## src/rtl/uart_rx_fsm_if.sv

```systemverilog
// Serial-side interface of the UART receiver: the raw line in and the
// registered {parity, data} word out.
interface uart_rx_fsm_if #(
    parameter int DATA_BITS = 8
);
    logic                 serialInput;
    logic [DATA_BITS:0]   dataParityOut;

    modport master (
        output serialInput,
        input  dataParityOut
    );

    modport slave (
        input  serialInput,
        output dataParityOut
    );
endinterface

```

## src/rtl/uart_rx_fsm.sv

```systemverilog
// UART receive FSM clocked by the oversampling baud tick: 1 start bit, DATA_BITS
// data bits (LSB first), 1 raw parity bit and 1 stop bit per frame.
module uart_rx_fsm #(
    parameter int OVERSAMPLE = 16,
    parameter int DATA_BITS  = 8
) (
    input  logic          baudRateOut,
    input  logic          rst,
    uart_rx_fsm_if.slave  rx
);
    localparam int CNT_W = $clog2(OVERSAMPLE);
    localparam int BIT_W = (DATA_BITS > 1) ? $clog2(DATA_BITS) : 1;
    localparam logic [CNT_W-1:0] MID_START = CNT_W'(OVERSAMPLE / 2 - 1);
    localparam logic [CNT_W-1:0] LAST_TICK = CNT_W'(OVERSAMPLE - 1);
    localparam logic [BIT_W-1:0] LAST_BIT  = BIT_W'(DATA_BITS - 1);

    typedef enum logic [2:0] {
        IDLE,
        START,
        DATA,
        PARITY,
        STOP
    } state_t;

    state_t                 state_q, state_d;
    logic [CNT_W-1:0]       cnt_q, cnt_d;
    logic [BIT_W-1:0]       bit_idx_q, bit_idx_d;
    logic [DATA_BITS-1:0]   shift_q, shift_d;
    logic                   parity_q, parity_d;
    logic [DATA_BITS:0]     out_q, out_d;
    logic                   sync1_q, sync2_q;
    logic                   line;

    assign line             = sync2_q;
    assign rx.dataParityOut = out_q;

    // Synchroniser resets to the idle-high level so a reset never looks like a start edge.
    always_ff @(posedge baudRateOut) begin
        if (rst) begin
            sync1_q   <= 1'b1;
            sync2_q   <= 1'b1;
            state_q   <= IDLE;
            cnt_q     <= '0;
            bit_idx_q <= '0;
            shift_q   <= '0;
            parity_q  <= 1'b0;
            out_q     <= '0;
        end else begin
            sync1_q   <= rx.serialInput;
            sync2_q   <= sync1_q;
            state_q   <= state_d;
            cnt_q     <= cnt_d;
            bit_idx_q <= bit_idx_d;
            shift_q   <= shift_d;
            parity_q  <= parity_d;
            out_q     <= out_d;
        end
    end

    always_comb begin
        state_d   = state_q;
        cnt_d     = cnt_q;
        bit_idx_d = bit_idx_q;
        shift_d   = shift_q;
        parity_d  = parity_q;
        unique case (state_q)
            IDLE: begin
                cnt_d = '0;
                if (!line) begin
                    state_d = START;
                end
            end
            START: begin
                if (cnt_q == MID_START) begin
                    cnt_d     = '0;
                    bit_idx_d = '0;
                    state_d   = line ? IDLE : DATA;
                end else begin
                    cnt_d = cnt_q + 1'b1;
                end
            end
            DATA: begin
                if (cnt_q == LAST_TICK) begin
                    cnt_d            = '0;
                    shift_d[bit_idx_q] = line;
                    if (bit_idx_q == LAST_BIT) begin
                        state_d = PARITY;
                    end else begin
                        bit_idx_d = bit_idx_q + 1'b1;
                    end
                end else begin
                    cnt_d = cnt_q + 1'b1;
                end
            end
            PARITY: begin
                if (cnt_q == LAST_TICK) begin
                    cnt_d    = '0;
                    parity_d = line;
                    state_d  = STOP;
                end else begin
                    cnt_d = cnt_q + 1'b1;
                end
            end
            STOP: begin
                if (cnt_q == LAST_TICK) begin
                    cnt_d   = '0;
                    state_d = IDLE;
                end else begin
                    cnt_d = cnt_q + 1'b1;
                end
            end
            default: begin
                state_d = IDLE;
                cnt_d   = '0;
            end
        endcase
    end

    // A low stop sample is a framing error: the frame is dropped and the old word kept.
    always_comb begin
        out_d = out_q;
        if (state_q == STOP && cnt_q == LAST_TICK && line) begin
            out_d = {parity_q, shift_q};
        end
    end
endmodule

```

## src/flat_wrapper.sv

```systemverilog
// flat-port wrapper written by rule: the top's interface ports become plain ports
module uart_rx_fsm_flat 
#(
    parameter int OVERSAMPLE = 16,
    parameter int DATA_BITS  = 8
)
  (baudRateOut, rst, rx_serialInput, rx_dataParityOut);
  uart_rx_fsm_if #(.DATA_BITS(DATA_BITS)) rx_i ();
  input  logic baudRateOut;
  input  logic rst;
  input wire logic [$bits(rx_i.serialInput)-1:0] rx_serialInput;
  output wire logic [$bits(rx_i.dataParityOut)-1:0] rx_dataParityOut;
  assign rx_i.serialInput = rx_serialInput;
  assign rx_dataParityOut = rx_i.dataParityOut;
  uart_rx_fsm #(.OVERSAMPLE(OVERSAMPLE), .DATA_BITS(DATA_BITS)) u_core (.baudRateOut(baudRateOut), .rst(rst), .rx(rx_i));
endmodule
```

## config.mk

```make
export PLATFORM = asap7
export DESIGN_NAME = uart_rx_fsm_flat
export DESIGN_NICKNAME = d
export VERILOG_FILES = /design/src/rtl/uart_rx_fsm_if.sv /design/src/rtl/uart_rx_fsm.sv /design/src/flat_wrapper.sv
export SDC_FILE = /design/constraint.sdc
export NUM_CORES = 1
export LEC_CHECK = 0
export BUFFER_PORTS_ARGS = -buffer_cell BUFx3_ASAP7_75t_R
export CAP_MARGIN = 0
export CORE_MARGIN = 1
export CORE_UTILIZATION = 54
export CORNER = WC
export DETAILED_ROUTE_END_ITERATION = 16
export PLACE_DENSITY_LB_ADDON = 0.3
export SYNTH_ARGS = -nofsm -noshare
export SYNTH_HDL_FRONTEND = slang
export SYNTH_SLANG_ARGS = --single-unit
export TNS_END_PERCENT = 100
```

## constraint.sdc

```tcl
# times in ps, capacitances in fF
create_clock -name baudRateOut -period 410 [get_ports baudRateOut]
set_input_delay 41 -clock baudRateOut [delete_from_list [all_inputs] [get_ports baudRateOut]]
set_output_delay 41 -clock baudRateOut [all_outputs]
set_load 10 [all_outputs]
```

==> results.tsv, run 1 <==
stage	metric	value	unit
floorplanning	Die Y	8.49	um
timing	Final Hold Viols	0	
power	Pwr Density	6150	nW/um^2
routing	M3 WL	172	um
floorplanning	Horiz. Die Dim	8.49	um
clock_network	CTS clk-pin slew, worst paths	40	ps
clock_network	H-Tree Depth	2	
routing	M4 wire length	24	um
routing	DR pass1 iterations	2	
grt	pin count of the biggest net entering global routing	19	
place	hpwl dp	249	um
final_layout	Multi-input gate area	10.2	um^2
floorplanning	Die ar.	72.1	um^2
run	max-cap viol count	0	
logic_synthesis	post-synth cell types	29	
timing	Final Cycle Share	0.964	
critical_path	CP max stage cell	DFFHQNx1	
grt	vias in the first global route	1384	
timing	Slew HR	0.453	
final_layout	ANT cells	0	
routing	DRT iter0 DRCs	36	
floorplanning	number of I/O pins	12	
power	VDD IR max	2.08	mV
power	Leak	335	nW
routing	drt wl/cell	1.38	um
floorplanning	Core Box Area	39.9	um^2
run_status	status	completed	
logic_synthesis	Syn Nets	190	
timing	Worst-Margin Slew	175	ps
power	Sw Ratio	0.294	
timing	Final Skew	5.10	ps
routing	Antenna Violating Nets Remaining	0	
critical_path	CP Max Fanout	6	
critical_path	crit path DAT	446	ps
logic_synthesis	number of synthesized register bits	30	
final_layout	share of post-route cells with drive strength above 1	0.362	
critical_path	cell mode on critical path	OR4x1	
clock_network	Longest Clk Path Bufs	2	
critical_path	critical path type	reg2reg	
clock_network	Root Buffer	BUFx2	
grt	first-pass GRT wire length	588	um
routing	DR DRC count	0	
clock_network	clk sink count	30	
routing	Via density	6.22	
place	Port Buffers	11	
grt	GR Overflow Total	0	
worst_hold_path	hold crit path type	in2reg	
final_layout	Area Overhead vs Synth	8.39	%
logic_synthesis	synthesized instance count	187	
timing	fin crit period	395	ps
routing	uppermost layer routed	M5	
clock_network	CTS tree	done	
critical_path	critical path's top delay family	simple AND/OR/NAND/NOR gates	
power	Internal Dissipation	107	uW
grt	All-Layer GR Usage	0.0653	
critical_path	r2r endpoint	u_core.state_q[0]	
worst_hold_path	hold_sp	rx_serialInput	
critical_path	Worst path max stage delay	92	ps
floorplanning	starting density of the core	0.570	
timing	unrepaired setup endpoints after global routing	false	
place	Placed Area	23.7	um^2
logic_synthesis	sequential share of the synthesized area	0.384	
final_layout	Final Instance Area	24.7	um^2
logic_synthesis	Post-Synthesis Mean Instance Area	0.122	um^2
final_layout	Nets	203	
critical_path	CP Depth	5	
critical_path	Worst Reg-to-Reg Cells	5	
clock_network	total CTS buffers	5	
timing	final setup vio count	0	
clock_network	Worst-Skew Late Latency	72	ps
critical_path	crit-path cells	OR4x1 -> OA211x2 -> AO221x1 -> OR4x1 -> AOI21x1	
critical_path	worst path required time	461	ps
critical_path	Startpoint Class	flop	
routing	final wirelength	337	um
logic_synthesis	Yosys warnings	1	
floorplanning	# rows	23	
power	part of the power in combinational logic	0.260	
routing	WL M2	132	um
critical_path	reg-to-reg startpoint	u_core.cnt_q[2]	
power	total power	152	uW
critical_path	crit path capture type	flop	
place	gpl congestion	0.491	
routing	Vias	1523	
critical_path	CP endpoint	u_core.state_q[0]	
final_layout	FILL cells	219	
critical_path	CP Buf/Inv Count	0	
timing	Fmax	2530	MHz
power	sequential power share	0.517	
timing	Final Max Slew Viols	0	
critical_path	FF-to-FF setup slack	15	ps
logic_synthesis	Cell Area, Synth	22.8	um^2
power	Net Sw Power	44.6	uW
final_layout	register area	8.75	um^2
critical_path	crit path launch	u_core.cnt_q[2]	
power	Clk pwr share	0.223	
[worst min path at each step]
stage	to	slack, ps	cells past startpoint
floorplan	u_core.state_q[0]	32	1
global placement	u_core.state_q[0]	62	2
detailed placement	u_core.state_q[0]	62	2
CTS	u_core.parity_q	0.08	3
global route	u_core.sync1_q	18	3
finish	u_core.sync1_q	24	3
[worst register-to-register path: stages (launching register included)]
cell and delay, ps:
DFFHQNx1 92, OR4x1 83, OA211x2 59, AO221x1 61
OR4x1 62, AOI21x1 19
[kinds of logic (layout without fill, tap and decap cells)]
family          after synthesis  count (layout)  share of synthesized area
simple gates                 61              61                      0.247
buf+inv                      56              68                      0.168
compound gates               39              39                      0.193
flops                        30              30                      0.384
xor+xnor                      1               1                    0.00705
[what timing repair did]
action / 4_1_cts / 5_1_grt
hold endpoints to repair: 3 / 1
hold buffers: 3 / 1
endpoints found under the setup margin: 0 / 5
setup buffers: 0 / 2
resized for setup: 0 / 0
[power groups by stage]
stage	combinational (mW)	clock, mW	sequential (mW)
after CTS	0.0392	0.0344	0.0783
after detailed placement	0.0387	0	0.0813
after floorplan	0.0331	0	0.0805
after global routing	0.0414	0.0364	0.0787
final	0.0395	0.0339	0.0783
after global placement	0.0379	0	0.0813
[flip-flops by register name, indices dropped and copies added (netlist names)]
signal	flops
u_core.rx.dataParityOut	9
u_core.shift_q	8
u_core.cnt_q	4
u_core.line	1
u_core.parity_q	1
u_core.state_q	3
u_core.sync1_q	1
u_core.bit_idx_q	3
[cells in the final DEF (no fill, tap or decap), drive strengths merged]
master	count
AO32	2
XOR2	1
NOR2	6
AND2	6
AO21	6
OA211	19
AO221	1
AND4	5
DFFHQN	30
BUF	39
INV	29
AOI21	1
OR4	4
AND5	3
OA21	4
OAI21	5
NAND2	20
AND3	10
AOI211	1
OR2	1
OR5	1
OR3	5
[synthesized netlist by cell type, drive strengths merged]
cell | n | area [um^2]
AOI21 | 1 | 0.117
DFFHQN | 30 | 8.75
NOR2 | 6 | 0.525
OR2 | 1 | 0.0875
AND2 | 6 | 0.525
NAND2 | 20 | 1.75
AND4 | 5 | 0.525
AOI211 | 1 | 0.175
OR5 | 1 | 0.117
OA211 | 19 | 2.22
OA21 | 4 | 0.408
INV | 29 | 1.27
AO21 | 6 | 0.525
AO32 | 2 | 0.233
OAI21 | 5 | 0.583
AND5 | 3 | 0.350
XOR2 | 1 | 0.160
OR4 | 4 | 0.423
BUF | 27 | 2.57
AND3 | 10 | 0.875
AO221 | 1 | 0.146
OR3 | 5 | 0.437
[metrics by stage]
stage / instances / hold WS [ps] / TNS, ps / util / worst slack, ps
2_1_floorplan: 187 / 32.3 / -37.3 / - / -23.9
3_3_place_gp: 233 / 62.4 / 0 / 0.593 / 17.3
3_5_place_dp: 233 / 62.1 / 0 / 0.593 / 15.1
4_1_cts: 242 / 0.0796 / 0 / 0.611 / 9.08
5_1_grt: 245 / 17.8 / 0 / 0.618 / 3.09
6_report: 245 / 23.6 / 0 / 0.618 / 14.6
[layout make-up]
type | count | area share
flip-flops and latches | 30 | 0.355
well taps | 46 | 0.0544
repair buffers | 33 | 0.108
clock buffers | 6 | 0.0195
inverters | 29 | 0.0514
multi-input cells | 101 | 0.413
[layer usage]
metal,vias to the layer above,track usage
M7,-,0
M6,0,0
M5,0,0.0219
M4,10,0.0286
M3,63,0.129
M2,812,0.140
M1,638,-
No activity file was read; power rests on OpenSTA's default activity.
==> run 2: changes to the inputs <==
--- a/config.mk
+++ b/config.mk
@@ -7,9 +7,12 @@
 export LEC_CHECK = 0
 export BUFFER_PORTS_ARGS = -buffer_cell BUFx3_ASAP7_75t_R
 export CAP_MARGIN = 0
+export CELL_PAD_IN_SITES_DETAIL_PLACEMENT = 0
+export CELL_PAD_IN_SITES_GLOBAL_PLACEMENT = 1
 export CORE_MARGIN = 1
-export CORE_UTILIZATION = 54
+export CORE_UTILIZATION = 42
 export CORNER = WC
+export CTS_CLUSTER_DIAMETER = 30
 export DETAILED_ROUTE_END_ITERATION = 16
 export PLACE_DENSITY_LB_ADDON = 0.3
 export SYNTH_ARGS = -nofsm -noshare
==> run 2 against run 1 <==
Compared with the run above: count of clock-buffer cells in the layout grew 2; sequential cell count is the same; maximum frequency is 2.0% lower; power rose by 8.2%; via count down 0.39%; clock power grew 36%; register-to-register slack got worse by 8 ps; largest cell class unchanged; highest routed layer unchanged.
==> results.tsv, run 2 (synthesis gave the netlist of run 1 again) <==
stage	metric	value	unit
final_layout	ANT cells	0	
floorplanning	Die Y	9.36	um
routing	drt wl/cell	1.39	um
routing	DR DRC count	0	
grt	pin count of the biggest net entering global routing	19	
timing	Final Worst Setup Slack	6.33	ps
final_layout	share of post-route cells with drive strength above 1	0.362	
critical_path	critical path type	reg2reg	
place	hpwl dp	253	um
routing	final wirelength	350	um
final_layout	most frequent cells in the layout	30 x DFFHQNx1, 29 x INVx1, 22 x BUFx2	
critical_path	CP max stage cell	DFFHQNx1	
timing	Final Max Slew Viols	0	
power	VDD IR max	1.78	mV
final_layout	Nets	201	
floorplanning	Horiz. Die Dim	9.36	um
routing	Antenna Violating Nets Remaining	0	
critical_path	crit-path cells	OR4x1 -> OR5x1 -> BUFx3 -> OR3x1 -> OA211x2	
final_layout	max reg flops	9	
timing	Slew HR	0.694	
timing	Worst-Margin Slew	97.9	ps
floorplanning	number of I/O pins	12	
grt	vias in the first global route	1393	
clock_network	CTS tree	done	
final_layout	fin util	0.490	
clock_network	H-Tree Depth	2	
final_layout	commonest non-fill, non-tap cell in the layout	DFFHQNx1	
critical_path	CP Buf/Inv Count	1	
place	Port Buffers	11	
critical_path	critical path's top delay family	simple AND/OR/NAND/NOR gates	
timing	smallest hold slack	17.8	ps
routing	Via density	6.04	
place	DP Cell Count	238	
timing	unrepaired setup endpoints after global routing	false	
grt	first-pass GRT wire length	596	um
floorplanning	starting density of the core	0.445	
critical_path	CP Max Fanout	6	
place	Placed Area	23.8	um^2
place	gpl congestion	0.497	
critical_path	Startpoint Class	flop	
timing	Final Hold Viols	0	
floorplanning	Die ar.	87.6	um^2
final_layout	Final Instance Area	25.1	um^2
grt	GR Overflow Total	0	
timing	Final Cycle Share	0.985	
floorplanning	# rows	26	
timing	Fmax	2480	MHz
critical_path	crit path capture type	flop	
run	max-cap viol count	0	
timing	Fin Setup TNS	0	ps
power	total power	164	uW
final_layout	Finished Layout Cells	251	
routing	DR pass1 iterations	2	
grt	All-Layer GR Usage	0.0527	
timing	Final Skew	7.33	ps
place	pre-CTS setup slack	12.7	ps
worst_hold_path	hold crit path type	in2reg	
routing	Vias	1517	
critical_path	worst path required time	480	ps
routing	DRT iter0 DRCs	41	
timing	fin crit period	404	ps
power	Leak	341	nW
clock_network	total CTS buffers	5	
clock_network	CTS clk-pin slew, worst paths	46	ps
critical_path	crit path DAT	474	ps
clock_network	Longest Clk Path Bufs	2	
clock_network	Worst-Skew Late Latency	75	ps
run_status	status	completed	
critical_path	Worst path max stage delay	94	ps
power	Pwr Density	6550	nW/um^2
timing	final setup vio count	0	
clock_network	clk sink count	30	
floorplanning	Core Box Area	51.2	um^2
final_layout	Area Overhead vs Synth	10.1	%
clock_network	Root Buffer	BUFx2	
-- run 2: cell count changes in the layout (fill, tap and decap cells not counted) --
cell    change
BUFx10      +1
BUFx6f      +1
BUFx2       -3
BUFx3       +1
-- run 2: worst min-delay path, delay by kind of cell --
kind	cells	cell delay, ps
buffers and inverters	2	47
and+or+nand+nor	1	32
-- run 2: final timing paths --
path                   start                end  slack [ps]  cells past startpoint
max          u_core.cnt_q[2]  u_core.shift_q[7]           6                      5
min           rx_serialInput     u_core.sync1_q          18                      3
max reg2reg  u_core.cnt_q[2]  u_core.shift_q[7]           6                      5
min reg2reg   u_core.sync1_q        u_core.line          64                      1
-- run 2: area by class of cell --
class,instances,area [um^2]
multi-input cells,101,10.2
fillers,267,26.1
clock buffers,8,0.758
repair buffers,31,2.60
flip-flops and latches,30,8.75
inverters,29,1.27
well taps,52,1.52
-- run 2: timing repair --
item                                    4_1_cts  5_1_grt
hold buffers                                  3        0
endpoints found under the setup margin        0       12
hold endpoints to repair                      3        0
setup buffers                                 0        2
gates resized for setup                       0        1
-- run 2: where the power goes --
group          internal [mW]  leakage, nW  switching (mW)  total [mW]
clock                 0.0230         11.8          0.0232      0.0462
sequential            0.0736         77.2         0.00441      0.0781
combinational         0.0200          252          0.0196      0.0399
-- run 2: metal layers --
layer	vias up	GRT usage	wire length [um]
M7	-	0	0
M5	0	0.0176	9
M2	805	0.113	142
M1	636	-	-
M3	65	0.105	173
M4	11	0.0206	24
M6	0	0	0
